$ cat src/rtl/uart_pkg.sv
// Shared UART definitions used by the transmitter and the receiver.
package uart_pkg;

  localparam int CLKS_PER_BIT_115K2 = 434;

  typedef enum logic [1:0] {IDLE, START, DATA, STOP} uart_state_t;

endpackage

$ cat src/rtl/uart_byte_fifo.sv
// Synchronous byte FIFO with a one-bit-wider level counter so full and empty stay distinct.
module uart_byte_fifo #(
  parameter int DEPTH = 4
) (
  input  logic                     clk,
  input  logic                     rst,
  input  logic                     push_i,
  input  logic [7:0]               data_i,
  input  logic                     pop_i,
  output logic [7:0]               data_o,
  output logic                     full_o,
  output logic                     empty_o,
  output logic [$clog2(DEPTH):0]   level_o
);

  localparam int PTR_W = $clog2(DEPTH);

  logic [7:0]       mem_q [DEPTH];
  logic [PTR_W-1:0] wr_ptr_q;
  logic [PTR_W-1:0] rd_ptr_q;
  logic [PTR_W:0]   level_q;
  logic             do_push;
  logic             do_pop;

  assign full_o  = (level_q == (PTR_W + 1)'(DEPTH));
  assign empty_o = (level_q == '0);
  assign do_push = push_i && !full_o;
  assign do_pop  = pop_i && !empty_o;
  assign data_o  = mem_q[rd_ptr_q];
  assign level_o = level_q;

  // NOTE: the storage array has no reset; an entry is only read after it was written,
  // so clearing the pointers and level is enough and keeps the array as plain RAM.
  always_ff @(posedge clk) begin
    if (do_push) begin
      mem_q[wr_ptr_q] <= data_i;
    end
  end

  // NOTE: sequential state is always updated with <= so every flop samples pre-edge values.
  always_ff @(posedge clk) begin
    if (rst) begin
      wr_ptr_q <= '0;
      rd_ptr_q <= '0;
      level_q  <= '0;
    end else begin
      if (do_push) wr_ptr_q <= wr_ptr_q + 1'b1;
      if (do_pop)  rd_ptr_q <= rd_ptr_q + 1'b1;
      case ({do_push, do_pop})
        2'b10:   level_q <= level_q + 1'b1;
        2'b01:   level_q <= level_q - 1'b1;
        default: level_q <= level_q;
      endcase
    end
  end

endmodule

$ cat src/rtl/uart_tx_8n1.sv
// 8N1 UART transmitter: byte FIFO, cts_n synchroniser, bit-timer FSM and a registered txd.
module uart_tx_8n1
  import uart_pkg::*;
#(
  parameter int CLKS_PER_BIT = CLKS_PER_BIT_115K2,
  parameter int FIFO_DEPTH   = 4
) (
  input  logic                          clk,
  input  logic                          rst,
  input  logic [7:0]                    tx_data,
  input  logic                          tx_valid,
  output logic                          tx_ready,
  input  logic                          cts_n,
  output logic                          txd,
  output logic                          busy,
  output logic [$clog2(FIFO_DEPTH):0]   fifo_level
);

  localparam int TIMER_W = $clog2(CLKS_PER_BIT);
  localparam logic [TIMER_W-1:0] TICK_VAL = TIMER_W'(CLKS_PER_BIT - 1);

  logic [1:0]         cts_sync_q;
  logic               cts_s;
  uart_state_t        state_q;
  logic [TIMER_W-1:0] timer_q;
  logic [2:0]         idx_q;
  logic [7:0]         shift_q;
  logic               txd_q;
  logic               tick;
  logic               can_start;
  logic               pop;
  logic [7:0]         fifo_data;
  logic               fifo_full;
  logic               fifo_empty;

  uart_byte_fifo #(.DEPTH(FIFO_DEPTH)) u_fifo (
    .clk     (clk),
    .rst     (rst),
    .push_i  (tx_valid),
    .data_i  (tx_data),
    .pop_i   (pop),
    .data_o  (fifo_data),
    .full_o  (fifo_full),
    .empty_o (fifo_empty),
    .level_o (fifo_level)
  );

  // Resets to "not clear" so nothing is sent until the pin has been seen low twice.
  always_ff @(posedge clk) begin
    if (rst) cts_sync_q <= 2'b11;
    else     cts_sync_q <= {cts_sync_q[0], cts_n};
  end
  assign cts_s = cts_sync_q[1];

  assign tick      = (timer_q == TICK_VAL);
  assign can_start = !fifo_empty && !cts_s;
  // Flow control is only consulted at frame boundaries, so a frame is never cut short.
  assign pop       = can_start && ((state_q == IDLE) || ((state_q == STOP) && tick));

  always_ff @(posedge clk) begin
    if (rst) begin
      state_q <= IDLE;
      timer_q <= '0;
      idx_q   <= '0;
      shift_q <= '0;
      txd_q   <= 1'b1;
    end else begin
      timer_q <= tick ? '0 : timer_q + 1'b1;
      case (state_q)
        IDLE: begin
          timer_q <= '0;
          txd_q   <= 1'b1;
          if (pop) begin
            state_q <= START;
            shift_q <= fifo_data;
            txd_q   <= 1'b0;
          end
        end
        START: begin
          if (tick) begin
            state_q <= DATA;
            idx_q   <= '0;
            txd_q   <= shift_q[0];
          end
        end
        DATA: begin
          if (tick) begin
            shift_q <= {1'b0, shift_q[7:1]};
            if (idx_q == 3'd7) begin
              state_q <= STOP;
              txd_q   <= 1'b1;
            end else begin
              idx_q <= idx_q + 1'b1;
              txd_q <= shift_q[1];
            end
          end
        end
        STOP: begin
          if (tick) begin
            if (pop) begin
              state_q <= START;
              shift_q <= fifo_data;
              txd_q   <= 1'b0;
            end else begin
              state_q <= IDLE;
              txd_q   <= 1'b1;
            end
          end
        end
        default: state_q <= IDLE;
      endcase
    end
  end

  assign txd      = txd_q;
  assign tx_ready = !fifo_full;
  assign busy     = (state_q != IDLE) || !fifo_empty;

endmodule

$ cat config.mk
export PLATFORM = ihp-sg13g2
export DESIGN_NAME = uart_tx_8n1
export DESIGN_NICKNAME = d
export VERILOG_FILES = /design/src/rtl/uart_pkg.sv /design/src/rtl/uart_byte_fifo.sv /design/src/rtl/uart_tx_8n1.sv
export SDC_FILE = /design/constraint.sdc
export NUM_CORES = 1
export LEC_CHECK = 0
export BUFFER_PORTS_ARGS = -buffer_cell sg13g2_buf_2
export CORE_ASPECT_RATIO = 1.75
export CORE_MARGIN = 35
export CORE_UTILIZATION = 55
export CTS_CLUSTER_DIAMETER = 50
export CTS_CLUSTER_SIZE = 7
export DETAILED_ROUTE_END_ITERATION = 6
export PLACE_DENSITY = 0.76
export SYNTH_ARGS = -nofsm -noshare
export SYNTH_HDL_FRONTEND = slang
export SYNTH_SLANG_ARGS = --single-unit
$ cat constraint.sdc
create_clock -name clk -period 1.6 [get_ports clk]
set_clock_uncertainty 0.2 [all_clocks]
set_input_delay 0.32 -clock clk [delete_from_list [all_inputs] [get_ports clk]]
set_output_delay 0.32 -clock clk [all_outputs]
set_load 0.005 [all_outputs]
==> flow_summary.html, run 1 <==
<table>
<tr><th>Metric</th><th>Value</th></tr>
<tr><th colspan="2">Clock tree</th></tr>
<tr><td>Number of H-tree branching levels</td><td>4</td></tr>
<tr><td>Bufs on Longest Clock Path</td><td>2</td></tr>
<tr><td>CTS sink cnt</td><td>between 60 and 70</td></tr>
<tr><td>Clock latency reported for the late side of the worst-skew pair</td><td>between 0.3 and 0.4 ns</td></tr>
<tr><td>TritonCTS clock tree</td><td>built</td></tr>
<tr><td>CTS buffer count</td><td>17</td></tr>
<tr><td>Clock tree root driver cell</td><td>buf_4</td></tr>
<tr><td>Clock-pin slew reported for the worst setup and hold paths after clock tree synthesis</td><td>approximately 0.030 ns</td></tr>
<tr><th colspan="2">Logic synthesis</th></tr>
<tr><td>Count of synthesis-stage warnings from yosys</td><td>1</td></tr>
<tr><td>Complex-gate fraction of the synthesized area</td><td>0.06687</td></tr>
<tr><td>Simple-Gate Fraction of Synth Area</td><td>0.1678</td></tr>
<tr><td>Syn Std Cell Area</td><td>5915 sq um</td></tr>
<tr><td>Largest family of logic cells by synthesized area</td><td>simple AND/OR/NAND/NOR gates</td></tr>
<tr><td>Fraction of the yosys area taken by sequential cells</td><td>0.5466</td></tr>
<tr><td>Post-synthesis register bit count</td><td>66</td></tr>
<tr><td>Post-synth cell types</td><td>39</td></tr>
<tr><td>Post-synthesis area per instance</td><td>21.12 sq um</td></tr>
<tr><td>Xor and xnor fraction of the mapped netlist area</td><td>0.02945</td></tr>
<tr><td>Mux share of post-synthesis cell area</td><td>0.1558</td></tr>
<tr><td>Synth Instances</td><td>280</td></tr>
<tr><th colspan="2">Worst hold path</th></tr>
<tr><td>Hold crit path type</td><td>input port to flop</td></tr>
<tr><td>Hold Path Cell Cnt</td><td>4</td></tr>
<tr><th colspan="2">Drt</th></tr>
<tr><td>Iteration count of the initial detailed-routing pass</td><td>4</td></tr>
<tr><td>Number of DRC markers after the initial detailed-route iteration</td><td>157</td></tr>
<tr><td>Detail-routed via count per cell</td><td>approximately 5.7</td></tr>
<tr><td>Number of DRC violations after detailed routing</td><td>0</td></tr>
<tr><td>Post-route antenna net violation count</td><td>0</td></tr>
<tr><td>Wire length on Metal3</td><td>3230 um</td></tr>
<tr><td>Sum of routed wire length over all layers</td><td>between 9000 and 10000 um</td></tr>
<tr><td>Routed vias</td><td>2322</td></tr>
<tr><td>Detailed-routed wire length on Metal4</td><td>453 um</td></tr>
<tr><td>WL Metal2</td><td>5878 um</td></tr>
<tr><td>Post-DR wirelength/cell</td><td>23.44 um</td></tr>
<tr><th colspan="2">Global route</th></tr>
<tr><td>Remaining global-route overflow</td><td>0</td></tr>
<tr><td>First-pass GRT wire length</td><td>~15000 um</td></tr>
<tr><td>Maximum number of pins on one net before global-route repair</td><td>17</td></tr>
<tr><td>Overall Global Routing Usage</td><td>0.04510</td></tr>
<tr><td>Number of global-route vias before repair</td><td>roughly 2400</td></tr>
<tr><td>Antenna violations before repair</td><td>0</td></tr>
<tr><th colspan="2">Layout</th></tr>
<tr><td>Area of all placed cells without fillers</td><td>~7100 sq um</td></tr>
<tr><td>Fraction of final layout cells sized beyond drive strength 1</td><td>0.1446</td></tr>
<tr><td># diodes</td><td>0</td></tr>
<tr><td>Layout Utilization</td><td>0.6901</td></tr>
<tr><td>Layout Area Growth over Synthesis</td><td>20.77%</td></tr>
<tr><td>Nets</td><td>around 410</td></tr>
<tr><th colspan="2">Pwr</th></tr>
<tr><td>Total leakage power</td><td>241.3 nW</td></tr>
<tr><td>Largest voltage drop on the vdd net</td><td>8.852 mV</td></tr>
<tr><td>Pwr/cell area</td><td>613.6 nW/um^2</td></tr>
<tr><th colspan="2">Timing</th></tr>
<tr><td>Hold Vio Cnt, Final</td><td>0</td></tr>
<tr><td>Achievable frequency</td><td>665.2 MHz</td></tr>
<tr><td>Worst-margin pin slew</td><td>approximately 0.26 ns</td></tr>
<tr><td># setup viols final</td><td>0</td></tr>
<tr><td>RSZ-0062 raised after global routing</td><td>false</td></tr>
<tr><td>Worst setup slack after layout</td><td>0.09662 ns</td></tr>
<tr><td>TNS Setup</td><td>0 ns</td></tr>
<tr><td>Hold Slack</td><td>0.03909 ns</td></tr>
<tr><td>Max-slew violations</td><td>0</td></tr>
<tr><td>Relative slew slack</td><td>0.8974</td></tr>
<tr><td>Minimum clock period after layout</td><td>1.503 ns</td></tr>
<tr><td>Number of max-fanout violations in the final report</td><td>1</td></tr>
<tr><td>Crit share post-route</td><td>0.9396</td></tr>
<tr><th colspan="2">Floorplanning</th></tr>
<tr><td>Die height</td><td>around 210 um</td></tr>
<tr><td>Die Area</td><td>approximately 30000 sq um</td></tr>
<tr><td>Num rows</td><td>35</td></tr>
<tr><td>Count of pins on the block boundary</td><td>18</td></tr>
<tr><td>Width of the chip</td><td>148.4 um</td></tr>
<tr><td>Core area</td><td>10350 sq um</td></tr>
<tr><td>Starting utilization of the core area</td><td>0.5714</td></tr>
<tr><td># Taps</td><td>0</td></tr>
<tr><th colspan="2">Critical path</th></tr>
<tr><td>Arrival time of data at the critical path endpoint</td><td>0.98 ns</td></tr>
<tr><td>Worst setup path category</td><td>flop to output port</td></tr>
<tr><td>Data required time at the worst endpoint</td><td>~1.1 ns</td></tr>
<tr><td>Largest fanout of any net on the critical path</td><td>7</td></tr>
<tr><td>Reg2Reg Depth</td><td>6</td></tr>
<tr><td>Kind of start point of the critical path</td><td>flop</td></tr>
<tr><td>Sort of element at the end of the critical path</td><td>output port</td></tr>
<tr><td>Reg2reg setup slack</td><td>about 0.19 ns</td></tr>
<tr><th colspan="2">Place</th></tr>
<tr><td>Number of I/O port buffers</td><td>17</td></tr>
<tr><td>Setup slack after placement</td><td>0.1775 ns</td></tr>
<tr><td>Routability Congestion</td><td>0.4740</td></tr>
<tr><td>Detailed placer's ending HPWL</td><td>7189 um</td></tr>
<tr><td>Area after detailed placement</td><td>roughly 6500 sq um</td></tr>
<tr><th colspan="2">Outcome</th></tr>
<tr><td>Violations in the final reports</td><td>max-fanout violations</td></tr>
<tr><td>Run status</td><td>finished with violations</td></tr>
<tr><th colspan="2">Run</th></tr>
<tr><td>Max-cap violations</td><td>0</td></tr>
</table>
[critical path, stage by stage (launching register included)]
cell and delay, ns:
dfrbpq_1 0.23, buf_1 0.12, nor2_2 0.13, nand2_1 0.08, buf_2 0.09
[where the power goes]
part | switching [mW] | total (mW) | internal, mW
clock network | 0.478 | 1.26 | 0.779
registers | 0.116 | 2.73 | 2.62
logic | 0.142 | 0.393 | 0.251
[what timing repair did]
action | CTS | global route
setup buffers | 0 | 0
endpoints found under the hold margin | 23 | 0
hold buffers | 9 | 0
endpoints found under the setup margin | 1 | 0
gates resized for setup | 1 | 0
[Yosys cell counts]
library cell	instances	share of area
nand3_1	7	0.011
or3_1	1	0.0021
nand3b_1	3	0.0064
nor2b_1	3	0.0046
a22oi_1	1	0.0018
and4_2	3	0.0083
buf_1	3	0.0037
o21ai_1	7	0.011
and3_1	4	0.0086
a21o_2	1	0.0025
inv_1	8	0.0074
or2_1	3	0.0046
nor3_2	2	0.0055
or3_2	1	0.0025
and2_2	2	0.0037
xor2_1	5	0.012
buf_2	4	0.0061
nand2_2	1	0.0018
buf_4	3	0.0074
a221oi_1	11	0.027
mux4_1	8	0.052
xnor2_1	7	0.017
nand4_1	2	0.0037
a21oi_2	2	0.0049
mux2_1	34	0.10
and3_2	1	0.0021
nor2_2	5	0.0092
nor2_1	25	0.031
or4_1	1	0.0025
nand2b_2	1	0.0025
dfrbpq_1	66	0.55
tiehi	1	0.0012
nand2_1	11	0.013
a21oi_1	13	0.020
or2_2	1	0.0018
nor3_1	20	0.031
buf_16	1	0.0077
nand2b_1	1	0.0015
and2_1	7	0.011
[per-stage QoR]
step | total power, mW | cells
final | 4.383 | 408
after global routing | 4.525 | 408
after CTS | 4.392 | 408
after detailed placement | 3.125 | 368
after global placement | 3.105 | 368
after floorplan | 3.015 | 345
[cell families after synthesis]
kind of cell	after synthesis
AO/OA/AOI/OAI	35
XOR/XNOR	12
buffers and inverters	19
flip-flops	66
multiplexers	42
other	1
AND/OR/NAND/NOR	105
[flip-flops by register name, indices dropped and copies added, names as in the netlist, named ones only]
register / flops
u_fifo.wr_ptr_q: 2
shift_q: 8
cts_sync_q: 2
state_q: 2
u_fifo.mem_q: 32
u_fifo.level_o: 3
u_fifo.rd_ptr_q: 2
txd: 1
timer_q: 9
idx_q: 3
[per-layer routing]
layer | vias to the layer above | share of wire | global-route usage
Metal1 | 1251 | - | -
Metal2 | 1000 | 0.61 | 0.1311
Metal3 | 71 | 0.34 | 0.05572
Metal4 | 0 | 0.047 | 0.002495
Metal5 | - | 0 | 0
[cells in the final DEF (no fill, tap or decap), types with 2 or more instances in the layout]
cell / synthesis / routed
a221oi_1: 11 / 11
nor3_1: 20 / 20
buf_1: 3 / 13
nor2_2: 5 / 6
a21oi_1: 13 / 13
a21oi_2: 2 / 2
mux2_1: 34 / 34
nand3_1: 7 / 7
mux4_1: 8 / 8
buf_8: 0 / 16
nor2_1: 25 / 24
tiehi: 1 / 66
or2_1: 3 / 3
and3_1: 4 / 4
nand3b_1: 3 / 3
and4_2: 3 / 3
nor3_2: 2 / 2
and2_2: 2 / 2
xor2_1: 5 / 5
nand2_1: 11 / 11
nor2b_1: 3 / 3
nand4_1: 2 / 2
inv_1: 8 / 22
dlygate4sd3_1: 0 / 9
xnor2_1: 7 / 7
buf_2: 4 / 21
o21ai_1: 7 / 7
and2_1: 7 / 7
dfrbpq_1: 66 / 66
[final timing paths]
path	from	end
worst max register to register	timer_q[7]	shift_q[4]
worst min-delay path	rst	u_fifo.level_o[2]
worst min register to register	cts_sync_q[0]	cts_sync_q[1]
worst max-delay path	state_q[1]	busy
[final cells by class]
| type | count | area (sq um) |
|---|---|---|
| Timing Repair Buffer | 43 | 431.8 |
| Clock buffer | 17 | 391.9 |
| Inverter | 8 | 43.55 |
| Multi-Input combinational cell | 194 | 2488 |
| Clock inverter | 14 | 76.20 |
| Tie cell | 66 | 479.0 |
| Sequential cell | 66 | 3233 |
| Fill cell | 486 | 3208 |
(Power assumes the default switching activity.)
==> run 2: changes to the inputs <==
Settings changed: CTS_BUF_LIST set to sg13g2_buf_8, PLACE_DENSITY 0.76 to 0.82.
==> run 2 against run 1 <==
Core utilization fell by 1.5 points. Power fell by 0.20%. Non-clock buffer count fell by 12. First-iteration DRC count rose by 8.9%. Combinational power fell by 3%. Clock power barely moved. Sequential power barely moved. Die area did not move. Global-route usage fell by 0.061 points. Register-to-register slack barely moved. The flow still finishes with violations (max-fanout violations).
==> flow_summary.html, run 2 (synthesis gave the netlist of run 1 again) <==
<table>
<tr><th>Metric</th><th>Value</th></tr>
<tr><th colspan="2">Outcome</th></tr>
<tr><td>Run status</td><td>finished with violations</td></tr>
<tr><td>Violations in the final reports</td><td>max-fanout violations</td></tr>
<tr><th colspan="2">Drt</th></tr>
<tr><td>Post-DR wirelength/cell</td><td>23.63 um</td></tr>
<tr><td>Routed vias</td><td>2328</td></tr>
<tr><td>Iteration count of the initial detailed-routing pass</td><td>4</td></tr>
<tr><td>Detail-routed via count per cell</td><td>about 5.9</td></tr>
<tr><td>Post-route antenna net violation count</td><td>0</td></tr>
<tr><td>Sum of routed wire length over all layers</td><td>approximately 9400 um</td></tr>
<tr><td>Number of DRC violations after detailed routing</td><td>0</td></tr>
<tr><td>Number of DRC markers after the initial detailed-route iteration</td><td>between 150 and 200</td></tr>
<tr><th colspan="2">Clock tree</th></tr>
<tr><td>CTS sink cnt</td><td>66</td></tr>
<tr><td>CTS buffer count</td><td>17</td></tr>
<tr><td>Clock latency reported for the late side of the worst-skew pair</td><td>0.22 ns</td></tr>
<tr><td>TritonCTS clock tree</td><td>built</td></tr>
<tr><td>Hold_buf cts</td><td>0</td></tr>
<tr><td>Clock-pin slew reported for the worst setup and hold paths after clock tree synthesis</td><td>0.03 ns</td></tr>
<tr><td>Post-CTS Setup Repair Bufs</td><td>0</td></tr>
<tr><td>Clock tree root driver cell</td><td>buf_8</td></tr>
<tr><td>Bufs on Longest Clock Path</td><td>2</td></tr>
<tr><td>Number of H-tree branching levels</td><td>4</td></tr>
<tr><th colspan="2">Timing</th></tr>
<tr><td>Worst-margin pin slew</td><td>about 0.28 ns</td></tr>
<tr><td>Hold Slack</td><td>0.05826 ns</td></tr>
<tr><td>RSZ-0062 raised after global routing</td><td>false</td></tr>
<tr><td># setup viols final</td><td>0</td></tr>
<tr><td>Achievable frequency</td><td>703.0 MHz</td></tr>
<tr><td>TNS Setup</td><td>0 ns</td></tr>
<tr><td>Hold Vio Cnt, Final</td><td>0</td></tr>
<tr><td>Relative slew slack</td><td>0.8882</td></tr>
<tr><td>Minimum clock period after layout</td><td>between 1 and 1.5 ns</td></tr>
<tr><td>Crit share post-route</td><td>0.8891</td></tr>
<tr><td>Max-slew violations</td><td>0</td></tr>
<tr><td>Number of max-fanout violations in the final report</td><td>1</td></tr>
<tr><th colspan="2">Floorplanning</th></tr>
<tr><td># Taps</td><td>0</td></tr>
<tr><td>Die Area</td><td>just over 30000 sq um</td></tr>
<tr><td>Width of the chip</td><td>148.4 um</td></tr>
<tr><td>Starting utilization of the core area</td><td>0.5714</td></tr>
<tr><td>Die height</td><td>207.2 um</td></tr>
<tr><td>Num rows</td><td>35</td></tr>
<tr><td>Core area</td><td>10350 sq um</td></tr>
<tr><td>Count of pins on the block boundary</td><td>18</td></tr>
<tr><th colspan="2">Layout</th></tr>
<tr><td>Commonest non-fill, non-tap cells in the layout</td><td>dfrbpq_1 (66), tiehi (66), mux2_1 (34)</td></tr>
<tr><td>Register ranked first by flip-flop count</td><td>u_fifo.mem_q</td></tr>
<tr><td>Final Non-Filler Cells</td><td>about 400</td></tr>
<tr><td>Area of all placed cells without fillers</td><td>6987 sq um</td></tr>
<tr><td>Largest registers</td><td>u_fifo.mem_q: 32 flops, timer_q: 9 flops, shift_q: 8 flops</td></tr>
<tr><td>Flip-flop count of the largest register after layout</td><td>32</td></tr>
<tr><td>Layout Utilization</td><td>0.6750</td></tr>
<tr><td>Fraction of final layout cells sized beyond drive strength 1</td><td>0.1490</td></tr>
<tr><td>Nets</td><td>396</td></tr>
<tr><td>Layout Area Growth over Synthesis</td><td>18.13%</td></tr>
<tr><td>Fill cells</td><td>480</td></tr>
<tr><td># diodes</td><td>0</td></tr>
<tr><th colspan="2">Place</th></tr>
<tr><td>Detailed placer's ending HPWL</td><td>7093 um</td></tr>
<tr><td>Routability Congestion</td><td>0.4743</td></tr>
<tr><td>Number of I/O port buffers</td><td>17</td></tr>
<tr><td>Count of placed standard cells including taps</td><td>365</td></tr>
<tr><td>Area after detailed placement</td><td>between 6000 and 7000 sq um</td></tr>
<tr><th colspan="2">Critical path</th></tr>
<tr><td>Endpoint of the most critical register-to-register path</td><td>shift_q[2]</td></tr>
<tr><td>Reg2Reg Depth</td><td>6</td></tr>
<tr><td>Arrival time of data at the critical path endpoint</td><td>1.32 ns</td></tr>
<tr><td>Worst reg2reg startpoint</td><td>timer_q[7]</td></tr>
<tr><td>Worst setup path category</td><td>flop to flop</td></tr>
<tr><td>Data required time at the worst endpoint</td><td>1.50 ns</td></tr>
<tr><td>Sort of element at the end of the critical path</td><td>flop</td></tr>
<tr><td>Largest fanout of any net on the critical path</td><td>8</td></tr>
<tr><td>Kind of start point of the critical path</td><td>flop</td></tr>
<tr><td>Reg2reg setup slack</td><td>0.18 ns</td></tr>
<tr><th colspan="2">Pwr</th></tr>
<tr><td>Largest voltage drop on the vdd net</td><td>6.171 mV</td></tr>
<tr><td>Total leakage power</td><td>250.3 nW</td></tr>
<tr><td>Pwr/cell area</td><td>626.0 nW/um^2</td></tr>
<tr><th colspan="2">Global route</th></tr>
<tr><td>Overall Global Routing Usage</td><td>0.04449</td></tr>
<tr><td>Maximum number of pins on one net before global-route repair</td><td>17</td></tr>
<tr><td>First-pass GRT wire length</td><td>15190 um</td></tr>
<tr><td>Antenna violations before repair</td><td>0</td></tr>
<tr><td>Remaining global-route overflow</td><td>0</td></tr>
<tr><td>Number of global-route vias before repair</td><td>2309</td></tr>
<tr><th colspan="2">Worst hold path</th></tr>
<tr><td>Worst min-delay path endpoint</td><td>cts_sync_q[0]</td></tr>
<tr><td>Hold wc startpoint</td><td>cts_n</td></tr>
<tr><td>Hold crit path type</td><td>input port to flop</td></tr>
<tr><td>Hold Path Cell Cnt</td><td>2</td></tr>
<tr><th colspan="2">Run</th></tr>
<tr><td>Max-cap violations</td><td>0</td></tr>
</table>
[run 2: critical path: stages (launching register included)]
cell and delay [ns]:
dfrbpq_1 0.21, and4_2 0.22, and4_2 0.22, o21ai_1 0.07
buf_1 0.15, a221oi_1 0.16, nor3_1 0.07
[run 2: stage by stage]
step | worst slack, ns | power (mW)
after global placement | 0.1965 | 3.103
after CTS | 0.1675 | 4.406
final | 0.1775 | 4.374
after global routing | 0.08609 | 4.530
after floorplan | 0.3065 | 3.015
after detailed placement | 0.1723 | 3.127
[run 2: worst max-delay path by stage]
stage	cells past startpoint	to	slack, ns	start
floorplan	5	u_fifo.mem_q[0][0]	0.31	tx_valid
global placement	6	u_fifo.mem_q[1][1]	0.20	tx_valid
detailed placement	6	u_fifo.mem_q[1][4]	0.17	tx_valid
CTS	5	timer_q[7]	0.17	timer_q[0]
global route	5	timer_q[8]	0.09	timer_q[0]
finish	6	shift_q[2]	0.18	timer_q[7]
[run 2: repair_timing]
item	CTS	global route
setup endpoints to repair	0	2
gates resized for setup	0	1
endpoints found under the hold margin	0	0
[run 2: final cells by class]
cell class | count | area, sq um | share of cell area
Clock buffer | 17 | 401.0 | 0.05739
Clock inverter | 14 | 76.20 | 0.01091
Inverter | 8 | 43.55 | 0.006232
Multi-Input combinational cell | 194 | 2491 | 0.3565
Sequential cell | 66 | 3233 | 0.4627
Tie cell | 66 | 479.0 | 0.06855
Timing Repair Buffer | 31 | 263.1 | 0.03765
[run 2: power breakdown]
group,internal (mW),switching [mW]
Sequential,2.62,0.110
Combinational,0.239,0.143
Clock,0.797,0.465
[run 2: layer usage]
metal,global-route usage,wire (um)
Metal2,0.1324,5676
Metal3,0.05353,3169
Metal4,0.001174,510
Metal5,0,0
==> run 3: changes to the inputs <==
Settings changed: ABC_AREA set to 1.
==> run 3 against run 2 <==
The flow still finishes with violations (max-fanout violations). Count of clock-buffer cells in the layout unchanged. Critical path depth up 2. Register-to-register slack about the same. Fmax about the same. Worst setup slack worse by 0.0010 ns. Design area down 0.80%. Non-clock buffer count up 8. Die area down 0.95%. Hold slack worse by 0.0025 ns. Global-route usage about the same. Largest power group unchanged. Highest routed layer unchanged.
==> flow_summary.html, run 3 <==
<table>
<tr><th>Metric</th><th>Value</th></tr>
<tr><th colspan="2">Global route</th></tr>
<tr><td>Number of global-route vias before repair</td><td>2596</td></tr>
<tr><td>First-pass GRT wire length</td><td>15340 um</td></tr>
<tr><td>Antenna violations before repair</td><td>0</td></tr>
<tr><td>Overall Global Routing Usage</td><td>0.04443</td></tr>
<tr><td>Maximum number of pins on one net before global-route repair</td><td>17</td></tr>
<tr><td>Remaining global-route overflow</td><td>0</td></tr>
<tr><th colspan="2">Layout</th></tr>
<tr><td>Largest registers</td><td>u_fifo.mem_q: 32 flops, timer_q: 9 flops, shift_q: 8 flops</td></tr>
<tr><td>Fraction of final layout cells sized beyond drive strength 1</td><td>0.1172</td></tr>
<tr><td>Register ranked first by flip-flop count</td><td>u_fifo.mem_q</td></tr>
<tr><td>Commonest non-fill, non-tap cells in the layout</td><td>dfrbpq_1 (66), tiehi (66), o21ai_1 (64)</td></tr>
<tr><td>Area of all placed cells without fillers</td><td>6931 sq um</td></tr>
<tr><td>Layout Utilization</td><td>0.6779</td></tr>
<tr><td>Layout Area Growth over Synthesis</td><td>19.08%</td></tr>
<tr><td># diodes</td><td>0</td></tr>
<tr><td>Flip-flop count of the largest register after layout</td><td>32</td></tr>
<tr><td>Nets</td><td>495</td></tr>
<tr><th colspan="2">Timing</th></tr>
<tr><td>Worst setup slack after layout</td><td>0.1764 ns</td></tr>
<tr><td>Crit share post-route</td><td>0.8897</td></tr>
<tr><td>Number of max-fanout violations in the final report</td><td>1</td></tr>
<tr><td>Relative slew slack</td><td>0.8949</td></tr>
<tr><td>Hold Vio Cnt, Final</td><td>0</td></tr>
<tr><td>Worst-margin pin slew</td><td>between 0.2 and 0.3 ns</td></tr>
<tr><td>Hold Slack</td><td>roughly 0.056 ns</td></tr>
<tr><td>RSZ-0062 raised after global routing</td><td>false</td></tr>
<tr><td>Max-slew violations</td><td>0</td></tr>
<tr><td>TNS Setup</td><td>0 ns</td></tr>
<tr><td>Achievable frequency</td><td>702.5 MHz</td></tr>
<tr><td>Minimum clock period after layout</td><td>1.424 ns</td></tr>
<tr><td># setup viols final</td><td>0</td></tr>
<tr><th colspan="2">Drt</th></tr>
<tr><td>Routed vias</td><td>about 2600</td></tr>
<tr><td>Number of DRC violations after detailed routing</td><td>0</td></tr>
<tr><td>Iteration count of the initial detailed-routing pass</td><td>4</td></tr>
<tr><td>Post-DR wirelength/cell</td><td>18.76 um</td></tr>
<tr><td>Number of DRC markers after the initial detailed-route iteration</td><td>114</td></tr>
<tr><td>Detail-routed via count per cell</td><td>~5.3</td></tr>
<tr><td>Sum of routed wire length over all layers</td><td>9286 um</td></tr>
<tr><td>Post-route antenna net violation count</td><td>0</td></tr>
<tr><th colspan="2">Logic synthesis</th></tr>
<tr><td>Post-synthesis area per instance</td><td>15.56 sq um</td></tr>
<tr><td>Most frequently used cell type in the post-synthesis netlist</td><td>dfrbpq_1</td></tr>
<tr><td>Most numerous cell types in the synthesized netlist</td><td>dfrbpq_1 (66), o21ai_1 (64), nand2_1 (60), inv_1 (38), a21oi_1 (32)</td></tr>
<tr><td>Post-synthesis register bit count</td><td>66</td></tr>
<tr><td>Fraction of the yosys area taken by sequential cells</td><td>0.5555</td></tr>
<tr><td>Syn Std Cell Area</td><td>5821 sq um</td></tr>
<tr><td>Post-synth cell types</td><td>26</td></tr>
<tr><td>Leading post-synthesis cells by cell area</td><td>dfrbpq_1 (56%), o21ai_1 (10%), nand2_1 (7.5%), a21oi_1 (5.0%), nor2_1 (3.9%)</td></tr>
<tr><td>Cell type contributing the most total cell area after synthesis</td><td>dfrbpq_1</td></tr>
<tr><td>Fraction of synthesized cell area taken by the top area cell type</td><td>0.5555</td></tr>
<tr><td>Count of synthesis-stage warnings from yosys</td><td>1</td></tr>
<tr><td>Synth Instances</td><td>374</td></tr>
<tr><td>Post-synth top flop</td><td>dfrbpq_1</td></tr>
<tr><th colspan="2">Floorplanning</th></tr>
<tr><td>Core area</td><td>about 10000 sq um</td></tr>
<tr><td>Die Area</td><td>30450 sq um</td></tr>
<tr><td>Die height</td><td>206.1 um</td></tr>
<tr><td>Num rows</td><td>35</td></tr>
<tr><td>Starting utilization of the core area</td><td>0.5693</td></tr>
<tr><td># Taps</td><td>0</td></tr>
<tr><td>Count of pins on the block boundary</td><td>18</td></tr>
<tr><td>Width of the chip</td><td>147.8 um</td></tr>
<tr><th colspan="2">Clock tree</th></tr>
<tr><td>CTS buffer count</td><td>17</td></tr>
<tr><td>CTS sink cnt</td><td>66</td></tr>
<tr><td>TritonCTS clock tree</td><td>built</td></tr>
<tr><td>Number of H-tree branching levels</td><td>4</td></tr>
<tr><td>Clock latency reported for the late side of the worst-skew pair</td><td>0.23 ns</td></tr>
<tr><td>Clock-pin slew reported for the worst setup and hold paths after clock tree synthesis</td><td>roughly 0.030 ns</td></tr>
<tr><td>Clock tree root driver cell</td><td>buf_8</td></tr>
<tr><td>Bufs on Longest Clock Path</td><td>2</td></tr>
<tr><td>Hold_buf cts</td><td>0</td></tr>
<tr><th colspan="2">Place</th></tr>
<tr><td>Routability Congestion</td><td>0.4708</td></tr>
<tr><td>Detailed placer's ending HPWL</td><td>7224 um</td></tr>
<tr><td>Setup slack after placement</td><td>0.1648 ns</td></tr>
<tr><td>Area after detailed placement</td><td>6450 sq um</td></tr>
<tr><td>Number of I/O port buffers</td><td>17</td></tr>
<tr><th colspan="2">Pwr</th></tr>
<tr><td>Largest voltage drop on the vdd net</td><td>approximately 7.1 mV</td></tr>
<tr><td>Total leakage power</td><td>237.1 nW</td></tr>
<tr><td>Pwr/cell area</td><td>approximately 630 nW/um^2</td></tr>
<tr><th colspan="2">Critical path</th></tr>
<tr><td>Data required time at the worst endpoint</td><td>1.50 ns</td></tr>
<tr><td>Cell mode on critical path</td><td>nand2_1</td></tr>
<tr><td>Sort of element at the end of the critical path</td><td>flop</td></tr>
<tr><td>Kind of start point of the critical path</td><td>flop</td></tr>
<tr><td>Slowest library cell on the worst path</td><td>nand3_1</td></tr>
<tr><td>Setup crit start</td><td>u_fifo.level_o[0]</td></tr>
<tr><td>Sequence of cells on the critical path</td><td>nor2_2 &gt; nand2_2 &gt; nand2_1 &gt; inv_1 &gt; nand3_1 &gt; buf_4 &gt; nand2_1 &gt; o21ai_1</td></tr>
<tr><td>Endpoint of the most critical register-to-register path</td><td>u_fifo.mem_q[0][2]</td></tr>
<tr><td>End point of the critical path</td><td>u_fifo.mem_q[0][2]</td></tr>
<tr><td>Worst setup path category</td><td>flop to flop</td></tr>
<tr><td>Arrival time of data at the critical path endpoint</td><td>1.32 ns</td></tr>
<tr><td>Largest fanout of any net on the critical path</td><td>8</td></tr>
<tr><td>Maximum single-stage delay on the critical path</td><td>0.24 ns</td></tr>
<tr><td>Reg2Reg Depth</td><td>8</td></tr>
<tr><td>Worst reg2reg startpoint</td><td>u_fifo.level_o[0]</td></tr>
<tr><td>Reg2reg setup slack</td><td>roughly 0.18 ns</td></tr>
<tr><th colspan="2">Outcome</th></tr>
<tr><td>Violations in the final reports</td><td>max-fanout violations</td></tr>
<tr><td>Run status</td><td>finished with violations</td></tr>
<tr><th colspan="2">Run</th></tr>
<tr><td>Max-cap violations</td><td>0</td></tr>
<tr><th colspan="2">Worst hold path</th></tr>
<tr><td>Hold crit path type</td><td>input port to flop</td></tr>
</table>
-- run 3: cells by family (layout without fill, tap and decap cells) --
family,Yosys count,count (layout),share of synthesized area
xor gates and xnor gates,1,1,0.002494
and+or+nand+nor,153,153,0.2173
DFF,66,66,0.5555
other,1,66,0.001247
AOI/OAI and AO/OA,98,98,0.1534
buffers and inverters,55,111,0.07014
-- run 3: report_power, final --
part           switching (mW)  internal, mW
Combinational           0.229         0.162
Sequential             0.0952          2.58
Clock                   0.481         0.798
-- run 3: worst min path at each step --
| stage | from | to | slack [ns] | cells after the start |
|---|---|---|---|---|
| 2_1_floorplan | cts_sync_q[0] | cts_sync_q[1] | 0.05 | 1 |
| 3_3_place_gp | cts_sync_q[0] | cts_sync_q[1] | 0.06 | 1 |
| 3_5_place_dp | cts_sync_q[0] | cts_sync_q[1] | 0.06 | 1 |
| 4_1_cts | cts_n | cts_sync_q[0] | 0.04 | 2 |
| 5_1_grt | cts_n | cts_sync_q[0] | 0.05 | 2 |
| 6_report | cts_n | cts_sync_q[0] | 0.06 | 2 |
-- run 3: final cells by class --
type / instances / area (sq um)
fill: 522 / 3293
sequential: 66 / 3233
multi-input combinational: 252 / 2175
tie: 66 / 479.0
clock buffer: 17 / 401.0
timing repair buffer: 39 / 337.5
inverter: 41 / 228.6
clock inverter: 14 / 76.20
-- run 3: metal layers --
| metal | up-vias | wire, um | GRT usage |
|---|---|---|---|
| Metal5 | - | 0 | 0 |
| Metal4 | 0 | 175 | 0 |
| Metal3 | 44 | 3226 | 0.05724 |
| Metal2 | 1132 | 5885 | 0.1283 |
| Metal1 | 1439 | - | - |
-- run 3: worst max-delay path, delay by kind of cell (launching register included) --
family          cells  cell delay [ns]
simple gates        5             0.53
buf+inv             2             0.29
flops               1             0.22
compound gates      1             0.05
-- run 3: through the flow --
step           power (mW)  instances
2_1_floorplan       2.966        439
3_3_place_gp        3.059        464
3_5_place_dp        3.082        464
4_1_cts             4.365        495
5_1_grt             4.503        495
6_report            4.347        495
-- run 3: what timing repair did --
| action | 4_1_cts | 5_1_grt |
|---|---|---|
| endpoints found under the setup margin | 0 | 1 |
| resized for setup | 0 | 1 |
| setup buffers | 0 | 0 |
| hold endpoints to repair | 0 | 0 |
